===== src/rtl/div_unit.sv =====
// Iterative radix-2 restoring divider for RV32M DIV/DIVU/REM/REMU.
// One start pulse in IDLE yields a single div_ready pulse with the result and writeback request.
module div_unit #(
    parameter int XLEN = 32
) (
    input  logic            clk,
    input  logic            reset,
    input  logic            run,
    input  logic            start,
    input  logic [3:0]      div_op,
    input  logic [XLEN-1:0] dividend,
    input  logic [XLEN-1:0] divisor,
    input  logic [4:0]      rd_in,
    output logic            busy,
    output logic            div_ready,
    output logic [XLEN-1:0] result,
    output logic            reg_we_out,
    output logic [4:0]      rd_out
);

    localparam logic [3:0] OP_DIV  = 4'd1;
    localparam logic [3:0] OP_DIVU = 4'd2;
    localparam logic [3:0] OP_REM  = 4'd3;
    localparam logic [3:0] OP_REMU = 4'd4;

    typedef enum logic [1:0] {IDLE, CALC, FIX, DONE} state_t;

    state_t          state_q, state_d;
    logic [XLEN-1:0] rem_q, rem_d;
    logic [XLEN-1:0] quo_q, quo_d;
    logic [XLEN-1:0] dsor_q, dsor_d;
    logic [XLEN-1:0] result_q, result_d;
    logic [4:0]      count_q, count_d;
    logic [4:0]      rd_q, rd_d;
    logic            neg_quo_q, neg_quo_d;
    logic            neg_rem_q, neg_rem_d;
    logic            is_rem_q, is_rem_d;

    logic            accept;
    logic            is_signed;
    logic            is_rem;
    logic            dividend_neg;
    logic            divisor_neg;
    logic [XLEN:0]   shifted;
    logic [XLEN:0]   diff;

    always_comb begin
        // NOTE: every _d defaults to its _q first, so no path through the case can infer a latch.
        state_d   = state_q;
        rem_d     = rem_q;
        quo_d     = quo_q;
        dsor_d    = dsor_q;
        result_d  = result_q;
        count_d   = count_q;
        rd_d      = rd_q;
        neg_quo_d = neg_quo_q;
        neg_rem_d = neg_rem_q;
        is_rem_d  = is_rem_q;

        accept       = start && (div_op inside {OP_DIV, OP_DIVU, OP_REM, OP_REMU});
        is_signed    = (div_op == OP_DIV) || (div_op == OP_REM);
        is_rem       = (div_op == OP_REM) || (div_op == OP_REMU);
        dividend_neg = is_signed && dividend[XLEN-1];
        divisor_neg  = is_signed && divisor[XLEN-1];
        // 33-bit trial subtraction: the top bit is the borrow.
        shifted      = {rem_q, quo_q[XLEN-1]};
        diff         = shifted - {1'b0, dsor_q};

        if (run) begin
            unique case (state_q)
                IDLE: begin
                    if (accept) begin
                        rd_d     = rd_in;
                        is_rem_d = is_rem;
                        if (divisor == '0) begin
                            result_d = is_rem ? dividend : {XLEN{1'b1}};
                            state_d  = DONE;
                        end else if (is_signed && dividend == {1'b1, {(XLEN-1){1'b0}}}
                                     && divisor == {XLEN{1'b1}}) begin
                            result_d = is_rem ? '0 : {1'b1, {(XLEN-1){1'b0}}};
                            state_d  = DONE;
                        end else begin
                            rem_d     = '0;
                            quo_d     = dividend_neg ? -dividend : dividend;
                            dsor_d    = divisor_neg ? -divisor : divisor;
                            neg_quo_d = dividend_neg ^ divisor_neg;
                            neg_rem_d = dividend_neg;
                            count_d   = 5'd31;
                            state_d   = CALC;
                        end
                    end
                end
                CALC: begin
                    if (!diff[XLEN]) begin
                        rem_d = diff[XLEN-1:0];
                        quo_d = {quo_q[XLEN-2:0], 1'b1};
                    end else begin
                        rem_d = shifted[XLEN-1:0];
                        quo_d = {quo_q[XLEN-2:0], 1'b0};
                    end
                    count_d = count_q - 5'd1;
                    if (count_q == 5'd0) state_d = FIX;
                end
                FIX: begin
                    if (is_rem_q) result_d = neg_rem_q ? -rem_q : rem_q;
                    else          result_d = neg_quo_q ? -quo_q : quo_q;
                    state_d = DONE;
                end
                DONE: state_d = IDLE;
                default: state_d = IDLE;
            endcase
        end
    end

    always_ff @(posedge clk) begin
        // NOTE: sequential state uses non-blocking assignments so all flops update together at the edge.
        if (reset) begin
            state_q   <= IDLE;
            rem_q     <= '0;
            quo_q     <= '0;
            dsor_q    <= '0;
            result_q  <= '0;
            count_q   <= '0;
            rd_q      <= '0;
            neg_quo_q <= 1'b0;
            neg_rem_q <= 1'b0;
            is_rem_q  <= 1'b0;
        end else begin
            state_q   <= state_d;
            rem_q     <= rem_d;
            quo_q     <= quo_d;
            dsor_q    <= dsor_d;
            result_q  <= result_d;
            count_q   <= count_d;
            rd_q      <= rd_d;
            neg_quo_q <= neg_quo_d;
            neg_rem_q <= neg_rem_d;
            is_rem_q  <= is_rem_d;
        end
    end

    assign busy       = (state_q != IDLE);
    assign div_ready  = (state_q == DONE);
    assign reg_we_out = div_ready && (rd_q != 5'd0);
    assign result     = result_q;
    assign rd_out     = rd_q;

endmodule


===== config.mk =====
export PLATFORM = ihp-sg13g2
export DESIGN_NAME = div_unit
export DESIGN_NICKNAME = d
export VERILOG_FILES = /design/src/rtl/div_unit.sv
export SDC_FILE = /design/constraint.sdc
export NUM_CORES = 1
export LEC_CHECK = 0
export BUFFER_PORTS_ARGS = -buffer_cell sg13g2_buf_4
export CORE_AREA = 20 20 206 301
export CTS_CLUSTER_DIAMETER = 60
export DETAILED_ROUTE_END_ITERATION = 12
export DIE_AREA = 0 0 226 321
export PLACE_DENSITY = 0.61
export SLEW_MARGIN = 20
export SYNTH_ARGS = -nofsm -noshare
export SYNTH_HDL_FRONTEND = slang
export SYNTH_SLANG_ARGS = --single-unit

===== constraint.sdc =====
create_clock -name clk -period 5 [get_ports clk]
set_input_delay 0.5 -clock clk [delete_from_list [all_inputs] [get_ports clk]]
set_output_delay 0.5 -clock clk [all_outputs]
set_load 0.01 [all_outputs]

==> impl_metrics.env, run 1 <==
export IMPL_die_w_um=226
export IMPL_postCtsSetupBuffers=0
export IMPL_holdBufCountCts=0
export IMPL_ctsResizeCount=0
export IMPL_wl_per_cell_um=26.5
export IMPL_taps=0
export IMPL_required_ns=5.25
export IMPL_top_layer_used="Metal5"
export IMPL_final_nets=2042
export IMPL_gr_total_overflow=0
export IMPL_cap_violations=0
export IMPL_antenna_found_initial=0
export IMPL_rsz0062_at_grt="no"
export IMPL_drt_metal2_wl_um=28300
export IMPL_antenna_left=0
export IMPL_max_clock_path_buffers=3
export IMPL_drtIter0Drc=786
export IMPL_min_path_type="in2reg"
export IMPL_drive_above_1_share=0.105
export IMPL_synth_top_area_share=0.312
export IMPL_fin_skew_ns=0.00742
export IMPL_core_area_um2=51300
export IMPL_endpoint_kind="flip-flop"
export IMPL_yosys_area_top_type="dfrbpq_1"
export IMPL_ys_seq_elements=143
export IMPL_start_util=0.438
export IMPL_nFillCells=3142
export IMPL_fmax_mhz=295
export IMPL_synth_area_per_cell_um2=12.7
export IMPL_synthToLayoutAreaGrowth_pct=13.3
export IMPL_crit_path_max_fanout=8
export IMPL_tns_ns=0
export IMPL_wl_metal3_um=20000
export IMPL_critPathKind="reg2reg"
export IMPL_yosysWarnings=1
export IMPL_period_minus_slack_ns=3.38
export IMPL_ir_drop_uv=13300
export IMPL_tritoncts="done"
export IMPL_drc=0
export IMPL_setup_violations=0
export IMPL_finalCritPeriodShare=0.677
export IMPL_yosysSeqAreaShare=0.312
export IMPL_hold_depth=3
export IMPL_synth_top_cells_by_area="dfrbpq_1 (31%), xnor2_1 (8.5%), a21oi_1 (7.8%)"
export IMPL_gp_congestion=0.529
export IMPL_slew_viol_final=0
export IMPL_cts_sinks=143
export IMPL_violations="max-fanout violations"
export IMPL_die_area_um2=72500
export IMPL_syn_area_um2=22500
export IMPL_leakagePower_nw=1720
export IMPL_hold_violations=0
export IMPL_critPathArrivalTime_ns=3.64
export IMPL_status="finished with violations"
export IMPL_grt_pass1_wl_um=80100
export IMPL_die_y_um=321
export IMPL_synthFlopType="dfrbpq_1"
export IMPL_place_hpwl_um=43600
export IMPL_r2r_cells=17
export IMPL_relSlewSlack=0.805
export IMPL_wl_metal4_um=4190
export IMPL_vias=11834
export IMPL_cts_buffers=49
export IMPL_pin_count=117
export IMPL_grt_usage=0.0962
export IMPL_fanout_violations=1
export IMPL_cts_root_buf="buf_8"
export IMPL_r2r_slack_ns=1.62
export IMPL_synthDistinctLibCells=37
export IMPL_power_density_nw_per_um2=147
export IMPL_clk_latency_ns=0.38
export IMPL_drt_first_pass_iters=5
export IMPL_synthCells=1772
export IMPL_rows=73
export IMPL_clk_pin_slew_worst_paths_ns=0.03
export IMPL_postLayoutCoreUtil=0.496
export IMPL_cp_start_kind="flip-flop"
export IMPL_via_per_inst=5.98
export IMPL_grt_pass1_vias=11595
export IMPL_htree_levels=5
export IMPL_routed_wl_um=52500
export IMPL_antennaDiodeCount=0
export IMPL_port_buffers=116
export IMPL_grt_max_degree=17
export IMPL_worst_pin_slew_ns=0.490
## path summary, 6_finish.rpt
kind                              to                     from
min           rd_out[3]$_SDFFE_PP0P_                 rd_in[3]
max            rem_q[3]$_SDFFE_PP0P_    rem_q[6]$_SDFFE_PP0P_
max reg2reg    rem_q[3]$_SDFFE_PP0P_    rem_q[6]$_SDFFE_PP0P_
min reg2reg  result[29]$_SDFFE_PP0P_  result[29]$_SDFFE_PP0P_
## critical path, stage by stage (launching register included)
cell,delay [ns]
dfrbpq_1,0.17
buf_1,0.17
nand2b_1,0.14
a221oi_1,0.16
nor4_1,0.09
nor4_1,0.36
nand2_1,0.23
a221oi_1,0.32
o21ai_1,0.15
a221oi_1,0.26
o21ai_1,0.16
and3_1,0.17
buf_1,0.18
buf_1,0.19
buf_1,0.17
nor3_1,0.15
xnor2_1,0.12
o21ai_1,0.07
## final cells by class
class	count	area, µm²	share of cell area
multi-input cells	1324	12900	0.506
flip-flops and latches	143	7010	0.275
repair buffers	238	2570	0.101
clock buffers	49	1500	0.0591
tie cells	143	1040	0.0408
inverters	66	359	0.0141
clock inverters	15	81.6	0.00321
## cell usage in the layout (no fill, tap or decap), types with 36 or more instances in the layout
cell type,instances
nand2b_1,36
xor2_1,58
buf_4,116
tiehi,143
a21oi_1,192
buf_1,121
dfrbpq_1,143
o21ai_1,148
nor2b_1,44
nand2_1,191
inv_1,81
xnor2_1,131
nor3_1,83
nor2_1,226
## sequential cells by signal, indices dropped and copies added (netlist names)
name,count
neg_rem_q,1
rd_out,5
quo_q,32
neg_quo_q,1
result,32
dsor_q,32
is_rem_q,1
rem_q,32
state_q,2
count_q,5
## synth_stat cells, drive strengths merged (10+ instances only)
master	n
buf	238
nor2	227
nand2	219
a21oi	194
o21ai	148
dfrbpq	143
xnor2	131
nor3	84
inv	66
xor2	58
nor2b	44
nand2b	37
or2	27
nor4	25
a221oi	20
and2	17
nand4	16
nand3	14
a21o	11
a22oi	10
nand3b	10
## stage by stage
stage / instances / hold WS (ns) / power (mW) / worst slack [ns] / cell area, µm²
4_1_cts: 1978 / 0.256 / 3.76 / 1.63 / 25400
6_report: 1978 / 0.292 / 3.75 / 1.62 / 25400
3_5_place_dp: 1914 / 0.303 / 2.36 / 1.38 / 23900
5_1_grt: 1978 / 0.254 / 3.90 / 1.25 / 25400
3_3_place_gp: 1914 / 0.298 / 2.35 / 1.48 / 23900
2_1_floorplan: 1914 / 0.283 / 2.21 / 2.18 / 23500
## power breakdown
group          switching [mW]  internal [mW]
logic                   0.425          0.287
registers              0.0355           1.60
clock network           0.435          0.958
total                   0.895           2.85
## kinds of logic (layout without fill, tap and decap cells)
logic type	Yosys count	after routing	synth area share
flops	143	143	0.312
other cells	1	143	0.000323
simple gates	748	748	0.286
xor+xnor	189	189	0.122
mux	4	4	0.00323
compound gates	383	383	0.163
buf+inv	304	368	0.114
## per-layer routing
| metal | vias to the layer above | global-route usage |
|---|---|---|
| Metal1 | 6122 | - |
| Metal5 | - | 0 |
| Metal4 | 4 | 0.0186 |
| Metal3 | 383 | 0.130 |
| Metal2 | 5325 | 0.253 |
(Power assumes the default switching activity.)
==> run 2, diff against run 1 <==
Settings changed: ABC_AREA set to 1, CORE_AREA 20 20 206 301 to 20 20 201 294, DIE_AREA 0 0 226 321 to 0 0 221 314, PLACE_DENSITY 0.61 to 0.62.
Clock period 5 ns to 3.2 ns, I/O delays scaled along.
==> run 2 against run 1 <==
The run ends with max-fanout violations, negative setup slack unresolved. Highest routed layer unchanged. Core utilization grew 8.7 points. Clock power up 58%. Final area is 11% higher. Register-to-register slack lost 1.6 ns. Critical path depth grew 15. Final cell count up 13%. Sequential power up 57%. Setup slack got worse by 1.6 ns.
==> impl_metrics.env, run 2 <==
export IMPL_place_hpwl_um=42100
export IMPL_fin_skew_ns=0.0137
export IMPL_max_stage_delay_ns=0.19
export IMPL_worst_pin_slew_ns=0.553
export IMPL_layout_common_cells="buf_1 (283), a21oi_1 (228), o21ai_1 (184)"
export IMPL_ys_seq_elements=143
export IMPL_yosys_area_top_type="dfrbpq_1"
export IMPL_tritoncts="done"
export IMPL_final_nets=2297
export IMPL_antenna_left=0
export IMPL_synth_most_common_cell="a21oi_1"
export IMPL_power_density_nw_per_um2=210
export IMPL_synthToLayoutAreaGrowth_pct=32.4
export IMPL_synthDistinctLibCells=38
export IMPL_synthCells=1662
export IMPL_drc=0
export IMPL_synth_area_per_cell_um2=12.8
export IMPL_cpMostUsedCell="nor2_2"
export IMPL_status="finished with violations"
export IMPL_min_path_type="in2reg"
export IMPL_rows=71
export IMPL_critPathKind="in2reg"
export IMPL_cp_slowest_cell="nand3b_1"
export IMPL_wl_per_cell_um=23.8
export IMPL_drive_above_1_share=0.203
export IMPL_gr_total_overflow=0
export IMPL_grt_pass1_vias=11915
export IMPL_setup_violations=26
export IMPL_worst_slack_ns=-0.0295
export IMPL_leakagePower_nw=1430
export IMPL_grt_usage=0.0975
export IMPL_synth_top_cells_by_area="dfrbpq_1 (33%), a21oi_1 (11%), o21ai_1 (7.8%)"
export IMPL_violations="max-fanout violations, negative setup slack"
export IMPL_hold_violations=0
export IMPL_yosysSeqAreaShare=0.328
export IMPL_yosysWarnings=1
export IMPL_core_area_um2=48400
export IMPL_drtIter0Drc=804
export IMPL_max_clock_path_buffers=3
export IMPL_endpoint_kind="flip-flop"
export IMPL_fmax_mhz=310
export IMPL_cts_buffers=49
export IMPL_die_w_um=221
export IMPL_cts_root_buf="buf_8"
export IMPL_grt_pass1_wl_um=78400
export IMPL_htree_levels=5
export IMPL_finalCritPeriodShare=1.01
export IMPL_synth_top_area_share=0.328
export IMPL_required_ns=3.45
export IMPL_routed_wl_um=53100
export IMPL_drt_first_pass_iters=5
export IMPL_antenna_found_initial=0
export IMPL_grt_max_degree=17
export IMPL_antennaDiodeCount=0
export IMPL_synthFlopType="dfrbpq_1"
export IMPL_via_per_inst=5.78
export IMPL_clk_latency_ns=0.38
export IMPL_taps=0
export IMPL_fanout_violations=1
export IMPL_cp_start_kind="primary input"
export IMPL_gp_congestion=0.510
export IMPL_die_area_um2=69400
export IMPL_critPathArrivalTime_ns=3.48
export IMPL_cts_sinks=143
export IMPL_port_buffers=116
export IMPL_crit_path_max_fanout=7
export IMPL_clk_pin_slew_worst_paths_ns=0.03
export IMPL_rsz0062_at_grt="yes"
export IMPL_ir_drop_uv=7900
export IMPL_finalPower_mw=5.94
export IMPL_pin_count=117
export IMPL_period_minus_slack_ns=3.23
export IMPL_layout_commonest_cell="buf_1"
export IMPL_relSlewSlack=0.779
export IMPL_cap_violations=0
export IMPL_start_util=0.441
export IMPL_die_y_um=314
export IMPL_synth_common_cells="a21oi_1 (270), nand2_1 (221), o21ai_1 (184)"
export IMPL_whs_ns=0.106
export IMPL_nFillCells=2810
export IMPL_vias=12910
export IMPL_r2r_slack_ns=0.01
export IMPL_slew_viol_final=0
export IMPL_syn_area_um2=21300
[run 2: changes by cell type in the layout (fill, tap and decap cells not counted), moves of 53 or more]
cell	before	now
nor3_1	83	14
a22oi_1	10	63
nand3_1	14	118
xnor2_1	131	54
buf_1	121	283
inv_1	81	173
nor2_1	226	94
[run 2: what timing repair did]
action | 4_1_cts | 5_1_grt
resized for setup | 0 | 204
pin swaps | 1 | 69
setup endpoints to repair | 26 | 135
setup buffers | 1 | 78
hold buffers | 0 | 0
[run 2: routing by layer]
| layer | vias to the layer above | routed length (µm) | global-route usage |
|---|---|---|---|
| Metal1 | 6724 | - | - |
| Metal2 | 5672 | 27900 | 0.253 |
| Metal3 | 510 | 20800 | 0.140 |
| Metal4 | 4 | 4380 | 0.00946 |
| Metal5 | - | 27 | 0 |
[run 2: layout make-up]
| cell class | instances | area (µm²) | share of cell area |
|---|---|---|---|
| Multi-Input combinational cell | 1223 | 12000 | 0.423 |
| Sequential cell | 143 | 7010 | 0.248 |
| Timing Repair Buffer | 481 | 5630 | 0.199 |
| Clock buffer | 49 | 1500 | 0.0532 |
| Inverter | 179 | 1040 | 0.0367 |
| Tie cell | 143 | 1040 | 0.0367 |
| Clock inverter | 15 | 81.6 | 0.00289 |
[run 2: cell families (layout without fill, tap and decap cells)]
kind of cell | count (synthesis) | count (layout) | synth area share
other | 1 | 143 | 0.000340
AND/OR/NAND/NOR | 612 | 612 | 0.246
buffers and inverters | 295 | 724 | 0.137
XOR/XNOR | 72 | 72 | 0.0490
AO/OA/AOI/OAI | 539 | 539 | 0.240
flip-flops | 143 | 143 | 0.328
[run 2: metrics by stage]
stage | setup slack (ns) | utilization | setup TNS, ns | cell area, µm² | cells
floorplan | -0.0288 | - | -0.362 | 22400 | 1804
global placement | -0.178 | 0.510 | -16.84 | 24700 | 2091
detailed placement | -0.288 | 0.510 | -28.20 | 24700 | 2091
CTS | 0.0105 | 0.543 | 0 | 26300 | 2156
global route | -0.204 | 0.583 | -13.19 | 28300 | 2233
finish | -0.0295 | 0.583 | -0.307 | 28300 | 2233
[run 2: critical path, delay by kind of cell]
family          cells  cell delay, ns
compound gates      2            0.16
buf+inv             6            0.48
simple gates       24            2.53
[run 2: worst paths after layout]
path / from / endpoint / cells after the start
max: dividend[2] / quo_q[24]$_SDFFE_PP0P_ / 32
min: rd_in[2] / rd_out[2]$_SDFFE_PP0P_ / 3
max reg2reg: rem_q[0]$_SDFFE_PP0P_ / rem_q[17]$_SDFFE_PP0P_ / 36
min reg2reg: result[22]$_SDFFE_PP0P_ / result[22]$_SDFFE_PP0P_ / 2
[run 2: power breakdown]
part / switching [mW] / internal (mW) / total (mW)
logic: 0.622 / 0.548 / 1.17
clock network: 0.697 / 1.50 / 2.19
registers: 0.0515 / 2.52 / 2.57
total: 1.37 / 4.56 / 5.94
==> run 3, diff against run 2 <==
Settings changed: RECOVER_POWER set to 50.
==> run 3 against run 2 <==
The run still ends with max-fanout violations, negative setup slack unresolved. Clock power about the same. Clock skew decreased by 0.0012 ns. Non-clock buffer count unchanged. Sequential share of layout area increased by 0.064 points. Worst hold slack about the same. First-iteration DRC count decreased by 2.2%. Highest routed layer unchanged.
==> impl_metrics.env, run 3 (synthesized netlist as in run 2, its figures left out) <==
export IMPL_status="finished with violations"
export IMPL_violations="max-fanout violations, negative setup slack"
export IMPL_cts_root_buf="buf_8"
export IMPL_port_buffers=116
export IMPL_setup_violations=11
export IMPL_fanout_violations=1
export IMPL_grt_pass1_vias=11915
export IMPL_hold_violations=0
export IMPL_cp_slowest_cell="nand3b_1"
export IMPL_ir_drop_uv=7900
export IMPL_min_path_type="in2reg"
export IMPL_layout_common_cells="buf_1 (293), a21oi_1 (228), o21ai_1 (184)"
export IMPL_drtIter0Drc=786
export IMPL_antenna_left=0
export IMPL_fmax_mhz=311
export IMPL_critPathArrivalTime_ns=3.47
export IMPL_htree_levels=5
export IMPL_clk_pin_slew_worst_paths_ns=0.03
export IMPL_die_y_um=314
export IMPL_drive_above_1_share=0.191
export IMPL_grt_usage=0.0975
export IMPL_whs_ns=0.106
export IMPL_dp_slack_ns=-0.288
export IMPL_critPathTopFamily="simple AND/OR/NAND/NOR gates"
export IMPL_worst_slack_ns=-0.0172
export IMPL_tritoncts="done"
export IMPL_power_density_nw_per_um2=210
export IMPL_power_frac_comb=0.197
export IMPL_holdBufCountCts=0
export IMPL_clkPwrFrac=0.369
export IMPL_worst_pin_slew_ns=0.525
export IMPL_wl_metal3_um=20800
export IMPL_gp_congestion=0.510
export IMPL_grt_max_degree=17
export IMPL_rows=71
export IMPL_max_stage_delay_ns=0.19
export IMPL_cts_sinks=143
export IMPL_slew_viol_final=0
export IMPL_drt_first_pass_iters=4
export IMPL_endpoint_kind="flip-flop"
export IMPL_critPathKind="in2reg"
export IMPL_required_ns=3.45
export IMPL_vias=12935
export IMPL_routed_wl_um=53100
export IMPL_cp_start_kind="primary input"
export IMPL_die_area_um2=69400
export IMPL_clk_latency_ns=0.38
export IMPL_start_util=0.441
export IMPL_cts_buffers=49
export IMPL_gr_total_overflow=0
export IMPL_seqPwrFrac=0.433
export IMPL_p_switching_mw=1.37
export IMPL_leakagePower_nw=1430
export IMPL_core_area_um2=48400
export IMPL_fin_skew_ns=0.0124
export IMPL_die_w_um=221
export IMPL_antennaDiodeCount=0
export IMPL_p_int_mw=4.56
export IMPL_wl_metal4_um=4340
export IMPL_crit_buf_inv=6
export IMPL_grt_pass1_wl_um=78400
export IMPL_rsz0062_at_grt="yes"
export IMPL_cap_violations=0
export IMPL_antenna_found_initial=0
export IMPL_final_nets=2297
export IMPL_crit_path_max_fanout=7
export IMPL_layout_commonest_cell="buf_1"
export IMPL_drt_metal2_wl_um=28000
export IMPL_swShare=0.231
export IMPL_finalCritPeriodShare=1.01
export IMPL_taps=0
export IMPL_cpMostUsedCell="nor2_2"
export IMPL_wl_per_cell_um=23.8
export IMPL_period_minus_slack_ns=3.22
export IMPL_max_clock_path_buffers=3
export IMPL_relSlewSlack=0.791
export IMPL_drc=0
export IMPL_place_hpwl_um=42100
export IMPL_via_per_inst=5.79
export IMPL_synthToLayoutAreaGrowth_pct=32.0
export IMPL_pin_count=117
-- run 3: final timing paths --
| check | cells past startpoint | end | startpoint | slack [ns] |
|---|---|---|---|---|
| max | 32 | quo_q[24]$_SDFFE_PP0P_ | dividend[2] | -0.02 |
| min | 3 | rd_out[2]$_SDFFE_PP0P_ | rd_in[2] | 0.11 |
| max reg2reg | 36 | rem_q[17]$_SDFFE_PP0P_ | rem_q[0]$_SDFFE_PP0P_ | 0.01 |
| min reg2reg | 2 | result[22]$_SDFFE_PP0P_ | result[22]$_SDFFE_PP0P_ | 0.29 |
-- run 3: what timing repair did --
item	CTS	global route
gates resized for setup	0	204
pin swaps	1	69
setup buffers	1	78
endpoints found under the setup margin	26	135
-- run 3: metal layers --
| layer | part of all wire | global-route usage | vias to the layer above |
|---|---|---|---|
| Metal2 | 0.53 | 0.253 | 5672 |
| Metal5 | 0.000075 | 0 | - |
| Metal1 | - | - | 6721 |
| Metal4 | 0.082 | 0.00946 | 2 |
| Metal3 | 0.39 | 0.140 | 540 |
-- run 3: layout make-up --
| type | count | area (µm²) |
|---|---|---|
| fillers | 2814 | 20300 |
| multi-input cells | 1223 | 12000 |
| flip-flops and latches | 143 | 7010 |
| repair buffers | 481 | 5550 |
| clock buffers | 49 | 1500 |
| inverters | 179 | 1040 |
| tie cells | 143 | 1040 |
| clock inverters | 15 | 81.6 |
-- run 3: metrics by stage --
step	power, mW	util	TNS, ns	instances	instance area [µm²]
after floorplan	3.18	-	-0.362	1804	22400
after global placement	3.53	0.510	-16.84	2091	24700
after detailed placement	3.55	0.510	-28.20	2091	24700
after CTS	5.75	0.543	0	2156	26300
after global routing	6.16	0.582	-13.18	2233	28200
final	5.93	0.582	-0.107	2233	28200
-- run 3: power by group through the flow --
stage                     Clock (mW)  Sequential [mW]  Combinational (mW)
after global routing            2.31             2.58                1.28
after global placement             0             2.59               0.947
final                           2.19             2.57                1.17
after CTS                       2.21             2.57               0.964
after floorplan                    0             2.57               0.608
after detailed placement           0             2.59               0.957
-- run 3: worst min-delay path, cell delays in order --
cell and delay, ns:
buf_4 0.06, inv_1 0.03, a21oi_1 0.04
